==> config.mk <==
export PLATFORM = asap7
export DESIGN_NAME = button_click_decoder
export DESIGN_NICKNAME = d
export VERILOG_FILES = /design/src/rtl/button_click_decoder.sv
export SDC_FILE = /design/constraint.sdc
export NUM_CORES = 1
export LEC_CHECK = 0
export ABC_AREA = 1
export BUFFER_PORTS_ARGS = -buffer_cell BUFx2_ASAP7_75t_R
export CORE_UTILIZATION = 33
export CORNER = TC
export DETAILED_ROUTE_END_ITERATION = 10
export PLACE_DENSITY_LB_ADDON = 0.2
export SLEW_MARGIN = 25
export SYNTH_ARGS = -nofsm -noshare
export SYNTH_HDL_FRONTEND = slang
export SYNTH_SLANG_ARGS = --single-unit
==> constraint.sdc <==
# times in ps, capacitances in fF
create_clock -name i_clk -period 290 [get_ports i_clk]
set_input_delay 58 -clock i_clk [delete_from_list [all_inputs] [get_ports i_clk]]
set_output_delay 58 -clock i_clk [all_outputs]
set_load 1 [all_outputs]
==> src/rtl/button_click_decoder.sv <==
// Decodes single/double/triple clicks from a debounced click pulse stream.
// A sequence closes when WINDOW cycles pass without a click, or on the third click.
module button_click_decoder #(
  parameter logic [31:0] WINDOW = 32'd25_000_000
) (
  input  logic       i_clk,
  input  logic       i_reset,
  input  logic       i_pulse,
  output logic       o_single,
  output logic       o_double,
  output logic       o_triple,
  output logic [1:0] o_code,
  output logic       o_busy
);

  typedef enum logic [1:0] {
    IDLE = 2'd0,
    ONE  = 2'd1,
    TWO  = 2'd2
  } state_e;

  localparam logic [31:0] LAST = WINDOW - 32'd1;

  state_e      state_q, state_d;
  logic [31:0] cnt_q, cnt_d;
  logic        single_q, single_d;
  logic        double_q, double_d;
  logic        triple_q, triple_d;
  logic [1:0]  code_q, code_d;

  // State, window counter and registered decode outputs.
  always_ff @(posedge i_clk or posedge i_reset) begin
    if (i_reset) begin
      state_q  <= IDLE;
      cnt_q    <= 32'd0;
      single_q <= 1'b0;
      double_q <= 1'b0;
      triple_q <= 1'b0;
      code_q   <= 2'b00;
    end else begin
      state_q  <= state_d;
      cnt_q    <= cnt_d;
      single_q <= single_d;
      double_q <= double_d;
      triple_q <= triple_d;
      code_q   <= code_d;
    end
  end

  // Next-state logic; a click always wins over an expiring window.
  always_comb begin
    state_d  = state_q;
    cnt_d    = cnt_q;
    single_d = 1'b0;
    double_d = 1'b0;
    triple_d = 1'b0;
    code_d   = code_q;
    case (state_q)
      IDLE: begin
        cnt_d = 32'd0;
        if (i_pulse) begin
          state_d = ONE;
        end else begin
          state_d = IDLE;
        end
      end
      ONE: begin
        if (i_pulse) begin
          state_d = TWO;
          cnt_d   = 32'd0;
        end else if (cnt_q == LAST) begin
          state_d  = IDLE;
          cnt_d    = 32'd0;
          single_d = 1'b1;
          code_d   = 2'b01;
        end else begin
          cnt_d = cnt_q + 32'd1;
        end
      end
      TWO: begin
        if (i_pulse) begin
          state_d  = IDLE;
          cnt_d    = 32'd0;
          triple_d = 1'b1;
          code_d   = 2'b11;
        end else if (cnt_q == LAST) begin
          state_d  = IDLE;
          cnt_d    = 32'd0;
          double_d = 1'b1;
          code_d   = 2'b10;
        end else begin
          cnt_d = cnt_q + 32'd1;
        end
      end
      default: begin
        state_d = IDLE;
        cnt_d   = 32'd0;
      end
    endcase
  end

  assign o_single = single_q;
  assign o_double = double_q;
  assign o_triple = triple_q;
  assign o_code   = code_q;
  assign o_busy   = (state_q == ONE) || (state_q == TWO);

endmodule

== After elaboration in Yosys (flattened, before gate mapping) ==
Index checks and enable logic that the tools add are counted.
Operators by class
  equality and inequality tests: 6
  reductions and logical operators: 5
  add/subtract/negate cells: 1
  mux-type cells: 19
Operators by type and width (number)
  $mux 32: 3
  $add 32x1->32 const B: 1
  $eq 32x25->1 const B: 1
  $mux 2: 7
  $mux 1: 7
  $pmux 2 s3: 1
  $ne 2x2->1 const B: 2
  $pmux 2 s2: 1
  $reduce_and 4->1: 1
  $ne 3x3->1 const B: 1
  $eq 2x1->1 const B: 1
  $eq 2x2->1 const B: 1
  $logic_not 2->1: 1
  $reduce_bool 2->1: 1
  $reduce_or 2->1: 1
  $logic_or 1x1->1: 1
Storage, ports and cells
  logic and storage cells: 37
  output and inout port bits: 6
  bits of input ports: 3
  register bits: 39

== Longest topological paths before layout ==
Gate-level depths: netlist of the first run.
  depth after elaboration: 4
  gate-level depth with buffers: 8
  gate-level depth less buffers: 8

== Worst setup path after synthesis of the first run ==
No wires, ideal clock.
  path type: register to register
  start: register cnt_q[23]
  end: register cnt_q[23]
  cell stages (with the launch flop): 9
  slack: 21.8 ps
  period minus slack after synthesis: 268.2 ps
  data required time: 267.2 ps
  arrival time: 245.4 ps
  buffers on the path: 1
  setup time: 22.8 ps
  cells stage by stage: DFFASRHQNx1 -> NAND2x1 -> INVx1 -> NAND2x1 -> NOR2x1 -> NAND2x2 -> OAI22x1 -> BUFx12f -> AOI21x1
Between the ends
  cells in the longest elaborated chain, start to end: 4
  elaborated cells on any way between the ends: 5
  those cells by class: add/sub (1); eq/ne (1); mux (3)
Ends and longest elaborated chain
  from (decl): RTL line 25  | logic [31:0] cnt_q, cnt_d;
  from (signal assigned): RTL line 42  | cnt_q <= cnt_d;
  $add 32x1->32 / $eq 32x25->1 (equally long branches)
  $mux 32 *: RTL line 71, 86
  $mux 32 *: RTL line 81  | if (i_pulse) begin
  $mux 32 *
  via cnt_d[23]: RTL line 25
Mark *: on every way through the listed nets, which the timed path passes. The rest lies on a longest branch.
A chain may end at the register's enable or synchronous reset.

== Worst setup path in the final report of the first run ==
  start: register cnt_q[15]
  end: register cnt_q[21]
The elaborated chain is that of the path after synthesis.

==> results of run 1 <==
## kinds of logic (layout without fill, tap and decap cells)
family / Yosys count / in the layout / synth area share
xor+xnor: 22 / 22 / 0.0818
other cells: 1 / 39 / 0.00101
buf+inv: 47 / 77 / 0.0693
flops: 39 / 39 / 0.343
compound gates: 28 / 28 / 0.0764
simple gates: 176 / 176 / 0.429
## registers in the layout (all words and copies together), names as in the netlist
name      flops
o_double      1
state_q       2
o_single      1
o_triple      1
o_code        2
cnt_q        32
## synthesized netlist by cell type, drive strengths merged, types with 6 or more instances
master	instances
AND2	11
AND3	6
AOI21	11
BUF	9
DFFASRHQN	39
INV	38
NAND2	53
NAND3	17
NOR2	86
OAI21	16
XNOR2	14
XOR2	8
## per-layer routing
metal | track usage | up-vias | share of wire
M2 | 0.130 | 1467 | 0.46
M1 | - | 1042 | -
M6 | 0 | 0 | 0
M7 | 0 | - | 0
M3 | 0.108 | 41 | 0.49
M5 | 0.0160 | 0 | 0.024
M4 | 0.00954 | 14 | 0.027
## area by class of cell
cell class / count / share of cell area
Clock buffer: 6 / 0.0118
Clock inverter: 1 / 0.00148
Inverter: 38 / 0.0340
Multi-Input combinational cell: 226 / 0.513
Sequential cell: 39 / 0.299
Tap cell: 84 / 0.0496
Tie cell: 39 / 0.0345
Timing Repair Buffer: 32 / 0.0567
## power by group through the flow
stage	sequential, µW	clock (µW)	combinational [µW]
6_report	115	90.1	118
4_1_cts	116	93.0	116
5_1_grt	116	97.6	125
2_1_floorplan	119	0	113
3_5_place_dp	119	0	116
3_3_place_gp	119	0	116
## how the worst min path moves through the flow
stage	startpoint	to	slack, ps	cells past startpoint
after global placement	o_code[1]	o_code[1]	57	1
after CTS	i_pulse	o_code[1]	27	3
after detailed placement	o_code[1]	o_code[1]	57	1
after global routing	i_pulse	o_code[1]	27	3
after floorplan	o_code[1]	o_code[1]	55	1
final	i_pulse	o_code[1]	29	3
## worst register-to-register path, stage delays in order (launching register included)
cell and delay, ps:
DFFASRHQNx1 88, NOR2x1 45, NAND2x1 22, NOR2x1 19, NAND3x1 27, XNOR2x2 44, NOR2x2 9
## stage by stage
step,setup WS [ps],power [µW],hold slack [ps],util
global route,5.17,338,27.5,0.382
global placement,15.0,235,56.7,0.376
finish,14.5,323,28.8,0.382
floorplan,21.8,232,54.7,-
detailed placement,17.1,235,57.2,0.376
CTS,6.07,324,27.0,0.382
==> results.sh, run 1 <==
export IMPL_syn_to_final_growth_pct=14.5
export IMPL_final_common_cell="NOR2x1"
export IMPL_power_density_nw_per_um2=6530
export IMPL_tightest_slew_ps=124
export IMPL_fin_skew_ps=6.01
export IMPL_final_cells=465
export IMPL_period_share=0.950
export IMPL_htreeDepth=2
export IMPL_drc=0
export IMPL_switchingPower_uw=145
export IMPL_cts_tree="built"
export IMPL_setup_tns_ps=0
export IMPL_critPathSlowestCell="DFFASRHQNx1"
export IMPL_clk_path_buf_depth=2
export IMPL_p_leak_uw=0.0339
export IMPL_postSynthCellCount=313
export IMPL_r2r_slack_ps=15
export IMPL_p_int_uw=178
export IMPL_status="completed"
export IMPL_grt_pass1_wl_um=1220
export IMPL_wl_m4_um=20
export IMPL_avgSynthCellArea_um2=0.138
export IMPL_critical_path_cell_chain="NOR2x1 -> NAND2x1 -> NOR2x1 -> NAND3x1 -> XNOR2x2 -> NOR2x2"
export IMPL_async_flop_share=1.00
export IMPL_numCtsBuffers=5
export IMPL_initial_core_util=0.334
export IMPL_finalSetupViolations=0
export IMPL_rows=42
export IMPL_timing_rr_end="cnt_q[21]"
export IMPL_placed_area_um2=48.6
export IMPL_hpwl_um=599
export IMPL_grt_max_degree=40
export IMPL_holdBufCountCts=0
export IMPL_reg2reg_depth=6
export IMPL_synthFlopType="DFFASRHQNx1"
export IMPL_vias=2564
export IMPL_multi_input_area_um2=25.3
export IMPL_power_frac_comb=0.365
export IMPL_wl_um=739
export IMPL_antenna_left=0
export IMPL_slew_headroom=0.612
export IMPL_grt_overflow_total=0
export IMPL_drive_gt1_frac=0.273
export IMPL_path_buf_inv=0
export IMPL_portBuffers=8
export IMPL_layout_nets=384
export IMPL_fmax_ghz=3.63
export IMPL_path_clk_slew_ps=28
export IMPL_critPathArrivalTime_ps=314
export IMPL_path_class="reg2reg"
export IMPL_dieArea_um2=180
export IMPL_wl_per_cell_um=1.59
export IMPL_ir_drop_v=0.00370
export IMPL_drt_initial_drc_count=15
export IMPL_sw_frac_of_total=0.448
export IMPL_crit_end="cnt_q[21]"
export IMPL_synth_top_area_frac=0.343
export IMPL_die_x_um=13.4
export IMPL_post_cts_repair_setup_buffers=0
export IMPL_pin_count=9
export IMPL_maxSlewViolCount=0
export IMPL_fill_cells=654
export IMPL_max_stage_delay_ps=88
export IMPL_synth_area_um2=43.1
export IMPL_yosysWarnings=1
export IMPL_yosysUniqueCellTypes=21
export IMPL_die_y_um=13.4
export IMPL_wl_m3_um=359
export IMPL_first_global_vias=2456
export IMPL_worstPathMaxFanout=5
export IMPL_cp_required_ps=328
export IMPL_synthTopCellsByArea="DFFASRHQNx1 34%, NOR2x1 12%, NAND2x1 9.7%"
export IMPL_worst_skew_pair_late_latency_ps=59
export IMPL_cpMostUsedCell="NOR2x1"
export IMPL_ctsResizeCount=0
export IMPL_layout_common_cells="61 x NOR2x1, 48 x NAND2x1, 39 x DFFASRHQNx1, 39 x TIEHIx1, 37 x INVx1"
export IMPL_crit_start="cnt_q[15]"
export IMPL_start_kind="register"
export IMPL_antenna_cells=0
export IMPL_cts_sinks=39
export IMPL_seqCellArea_um2=14.8
export IMPL_core_area_um2=129
export IMPL_crit_family="simple AND/OR/NAND/NOR gates"
export IMPL_first_pass_iters=4
export IMPL_yosysTopAreaCell="DFFASRHQNx1"
export IMPL_hp_class="in2reg"
export IMPL_path_depth=6
export IMPL_root_buffer="BUFx4"
export IMPL_seqPwrFrac=0.356
export IMPL_seq_area_frac_synth=0.343
export IMPL_rsz0062_at_grt="false"
export IMPL_hold_viol_final=0
export IMPL_wl_m2_um=342
export IMPL_worstReg2RegStart="cnt_q[15]"
export IMPL_synth_seq_cells=39
export IMPL_clockPowerShare=0.279
export IMPL_via_per_inst=5.51
export IMPL_grt_usage=0.0542
export IMPL_fin_crit_ps=275
export IMPL_maxCapViolCount=0
export IMPL_place_congestion=0.546
export IMPL_final_cell_area_um2=49.4
export IMPL_dp_cells=457
export IMPL_cp_end_kind="register"
(Power assumes the default switching activity.)
==> run 2, diff against run 1 <==
- RECOVER_POWER: default -> 25
==> results.sh, run 2 (synthesis results as in run 1) <==
export IMPL_status="completed"
export IMPL_drt_initial_drc_count=15
export IMPL_cp_end_kind="register"
export IMPL_fin_skew_ps=6.01
export IMPL_final_common_cell="NOR2x1"
export IMPL_holdBufCountCts=0
export IMPL_power_frac_comb=0.365
export IMPL_critPathArrivalTime_ps=314
export IMPL_seqPwrFrac=0.356
export IMPL_die_x_um=13.4
export IMPL_portBuffers=8
export IMPL_cp_required_ps=328
export IMPL_rows=42
export IMPL_hp_class="in2reg"
export IMPL_placed_area_um2=48.6
export IMPL_die_y_um=13.4
export IMPL_vias=2564
export IMPL_layout_nets=384
export IMPL_first_global_vias=2456
export IMPL_slew_headroom=0.443
export IMPL_drive_gt1_frac=0.273
export IMPL_r2r_slack_ps=15
export IMPL_clockPowerShare=0.279
export IMPL_finalSetupViolations=0
export IMPL_ctsResizeCount=0
export IMPL_regMostFlops="cnt_q"
export IMPL_path_class="reg2reg"
export IMPL_whs_ps=28.8
export IMPL_p_int_uw=178
export IMPL_fin_util=0.382
export IMPL_rsz0062_at_grt="false"
export IMPL_wl_per_cell_um=1.59
export IMPL_pre_cts_slack_ps=17.1
export IMPL_antenna_left=0
export IMPL_dieArea_um2=180
export IMPL_switchingPower_uw=145
export IMPL_drc=0
export IMPL_via_per_inst=5.51
export IMPL_power_density_nw_per_um2=6530
export IMPL_hpwl_um=599
export IMPL_grt_pass1_wl_um=1220
export IMPL_final_cell_area_um2=49.4
export IMPL_initial_core_util=0.334
export IMPL_grt_overflow_total=0
export IMPL_p_leak_uw=0.0338
export IMPL_maxSlewViolCount=0
export IMPL_post_cts_repair_setup_buffers=0
export IMPL_setup_slack_ps=14.5
export IMPL_clk_path_buf_depth=2
export IMPL_worstPathMaxFanout=5
export IMPL_antenna_cells=0
export IMPL_fill_cells=655
export IMPL_layout_common_cells="61 x NOR2x1, 48 x NAND2x1, 39 x DFFASRHQNx1, 39 x TIEHIx1, 37 x INVx1"
export IMPL_place_congestion=0.546
export IMPL_cts_tree="built"
export IMPL_fin_crit_ps=275
export IMPL_period_share=0.950
export IMPL_largest_register_ffs=32
export IMPL_maxCapViolCount=0
export IMPL_ir_drop_v=0.00370
export IMPL_core_area_um2=129
export IMPL_cts_sinks=39
export IMPL_first_pass_iters=4
export IMPL_start_kind="register"
export IMPL_fmax_ghz=3.63
export IMPL_htreeDepth=2
export IMPL_setup_tns_ps=0
export IMPL_hold_viol_final=0
export IMPL_pin_count=9
export IMPL_grt_max_degree=40
export IMPL_sw_frac_of_total=0.448
export IMPL_numCtsBuffers=5
export IMPL_worst_skew_pair_late_latency_ps=59
export IMPL_path_clk_slew_ps=28
export IMPL_syn_to_final_growth_pct=14.5
export IMPL_wl_um=739
export IMPL_grt_usage=0.0542
export IMPL_tightest_slew_ps=178
export IMPL_root_buffer="BUFx4"
[run 2: cell types whose count changed in the layout (fill, tap and decap cells not counted)]
cell and change:
BUFx2 +1, BUFx3 -1
[run 2: metal layers]
metal	global-route usage	vias to the layer above	wire, µm
M1	-	1042	-
M2	0.130	1467	342
M3	0.108	41	359
M4	0.00954	14	20
M5	0.0160	0	18
M6	0	0	0
M7	0	-	0
[run 2: through the flow]
step | cells | power, µW
final | 465 | 323
after global routing | 465 | 338
after floorplan | 351 | 232
after detailed placement | 457 | 235
after global placement | 457 | 235
after CTS | 464 | 324
[run 2: final cells by class]
cell class	count	area, µm²	share of cell area
Tie cell	39	1.71	0.0346
Tap cell	84	2.45	0.0496
Clock buffer	6	0.583	0.0118
Multi-Input combinational cell	226	25.3	0.513
Sequential cell	39	14.8	0.299
Timing Repair Buffer	32	2.78	0.0564
Clock inverter	1	0.0729	0.00148
Inverter	38	1.68	0.0340
[run 2: path summary, 6_finish.rpt]
kind	from	end	cells after the start
min	i_pulse	o_code[1]	3
max in group asynchronous	i_reset	cnt_q[16]	3
min reg2reg	o_code[1]	o_code[1]	1
max	cnt_q[15]	cnt_q[21]	6
min in group asynchronous	i_reset	state_q[1]	3
max reg2reg	cnt_q[15]	cnt_q[21]	6
[run 2: power by group through the flow]
| stage | sequential, µW | clock [µW] | combinational, µW |
|---|---|---|---|
| CTS | 116 | 93.0 | 116 |
| global placement | 119 | 0 | 116 |
| finish | 115 | 90.1 | 118 |
| global route | 116 | 97.6 | 125 |
| detailed placement | 119 | 0 | 116 |
| floorplan | 119 | 0 | 113 |
[run 2: worst max-delay path, cell delays in order, from the launching register on]
cell         delay [ps]
DFFASRHQNx1          88
NOR2x1               43
NAND2x1              22
NOR2x1               19
NAND3x1              27
XNOR2x2              44
NOR2x2                9
==> run 3, diff against run 2 <==
- SETUP_SLACK_MARGIN: default -> 50.0
==> results.sh, run 3 (synthesis results as in run 1) <==
export IMPL_timing_rr_end="cnt_q[23]"
export IMPL_first_global_vias=2692
export IMPL_fin_skew_ps=4.01
export IMPL_rsz0062_at_grt="true"
export IMPL_hpwl_um=617
export IMPL_min_from="i_pulse"
export IMPL_die_x_um=13.4
export IMPL_start_kind="register"
export IMPL_fill_cells=686
export IMPL_hp_class="in2reg"
export IMPL_antenna_left=0
export IMPL_slew_headroom=0.436
export IMPL_whs_path_depth=3
export IMPL_layout_common_cells="60 x BUFx3, 53 x NOR2x1, 46 x NAND2x1, 39 x DFFASRHQNx1, 39 x TIEHIx1"
export IMPL_hold_viol_final=0
export IMPL_cp_end_kind="register"
export IMPL_drt_initial_drc_count=42
export IMPL_drive_gt1_frac=0.388
export IMPL_clk_path_buf_depth=2
export IMPL_critPathArrivalTime_ps=306
export IMPL_multi_input_area_um2=26.0
export IMPL_maxCapViolCount=0
export IMPL_reg2reg_depth=8
export IMPL_root_buffer="BUFx4"
export IMPL_tightest_slew_ps=180
export IMPL_drc=0
export IMPL_pre_cts_slack_ps=15.8
export IMPL_layout_nets=432
export IMPL_via_per_inst=5.41
export IMPL_cp_required_ps=331
export IMPL_fin_util=0.427
export IMPL_maxSlewViolCount=0
export IMPL_placed_area_um2=48.9
export IMPL_fmax_ghz=3.77
export IMPL_numCtsBuffers=5
export IMPL_grt_usage=0.0600
export IMPL_die_y_um=13.4
export IMPL_holdPathEnd="o_code[1]"
export IMPL_gr_usage_m2=0.137
export IMPL_status="completed"
export IMPL_place_congestion=0.550
export IMPL_period_share=0.914
export IMPL_regMostFlops="cnt_q"
export IMPL_portBuffers=8
export IMPL_setup_slack_ps=24.9
export IMPL_final_common_cell="BUFx3"
export IMPL_core_area_um2=129
export IMPL_rows=42
export IMPL_use_m4=0.0120
export IMPL_whs_ps=24.3
export IMPL_first_pass_iters=2
export IMPL_power_density_nw_per_um2=6580
export IMPL_path_clk_slew_ps=28
export IMPL_antenna_cells=0
export IMPL_worst_skew_pair_late_latency_ps=58
export IMPL_grt_overflow_total=0
export IMPL_wl_um=818
export IMPL_wl_m3_um=423
export IMPL_initial_core_util=0.334
export IMPL_holdBufCountCts=0
export IMPL_ir_drop_v=0.00253
export IMPL_htreeDepth=2
export IMPL_p_leak_uw=0.0460
export IMPL_pin_count=9
export IMPL_syn_to_final_growth_pct=28.1
export IMPL_worstPathMaxFanout=6
export IMPL_cts_sinks=39
export IMPL_grt_pass1_wl_um=1340
export IMPL_final_cell_area_um2=55.2
export IMPL_finalSetupViolations=0
export IMPL_fin_crit_ps=265
export IMPL_top_usage_layer="M2"
export IMPL_dieArea_um2=180
export IMPL_largest_register_ffs=32
export IMPL_worstReg2RegStart="cnt_q[8]"
export IMPL_grt_max_degree=40
export IMPL_wl_m2_um=343
export IMPL_r2r_slack_ps=25
export IMPL_wl_per_cell_um=1.59
export IMPL_wl_m4_um=32
export IMPL_setup_tns_ps=0
export IMPL_use_m3=0.124
export IMPL_vias=2780
export IMPL_cts_tree="built"
export IMPL_path_class="reg2reg"
export IMPL_seqCellArea_um2=14.8
## run 3: cell count changes in the layout (fill, tap and decap cells not counted), moves of 2 or more
cell,previous run,this run
BUFx3,21,60
BUFx6f,2,11
NOR2x1,61,53
NOR2x2,25,33
BUFx2,10,8
INVx1,37,35
INVx2,1,3
NAND2x1,48,46
NAND2x2,5,7
## run 3: metrics by stage
step / total power (µW) / cells
2_1_floorplan: 232 / 351
3_3_place_gp: 239 / 459
3_5_place_dp: 239 / 459
4_1_cts: 362 / 508
5_1_grt: 379 / 514
6_report: 363 / 514
## run 3: what timing repair did
| action | in CTS | in global routing |
|---|---|---|
| pin swaps | 25 | 11 |
| gates resized for setup | 22 | 1 |
| endpoints found under the setup margin | 36 | 37 |
| gates cloned | 2 | 0 |
| setup buffers | 39 | 6 |
| hold endpoints to repair | 0 | 0 |
## run 3: worst max-delay path, cell delays in order, from the launching register on
cell and delay [ps]:
DFFASRHQNx1 65, BUFx3 28, NAND2x1 13, NOR2x1 11, AND2x2 24, NAND2x2 15, OAI22x1 34, BUFx6f 36
AOI21x1 16
## run 3: layout make-up
| cell class | instances | area share |
|---|---|---|
| multi-input cells | 226 | 0.471 |
| flip-flops and latches | 39 | 0.268 |
| repair buffers | 80 | 0.137 |
| well taps | 84 | 0.0444 |
| inverters | 38 | 0.0309 |
| tie cells | 39 | 0.0309 |
| clock buffers | 5 | 0.00924 |
| clock inverters | 3 | 0.00871 |
## run 3: power breakdown
group | switching (µW) | internal, µW
logic | 89.9 | 58.5
clock network | 63.3 | 37.0
registers | 8.06 | 106
## run 3: worst max-delay path by stage
stage              start        end  slack, ps  depth (start not counted)
2_1_floorplan  cnt_q[23]  cnt_q[23]         22                          8
3_3_place_gp    cnt_q[5]   cnt_q[9]         15                          7
3_5_place_dp    cnt_q[0]  cnt_q[18]         16                          6
4_1_cts        cnt_q[10]  cnt_q[23]         25                          7
5_1_grt        cnt_q[10]  cnt_q[23]         14                          7
6_report        cnt_q[8]  cnt_q[23]         25                          8
## run 3: layer usage
metal,part of all wire,vias up
M5,0.022,0
M2,0.42,1573
M4,0.039,12
M6,0,0
M3,0.52,57
M7,0,-
M1,-,1138
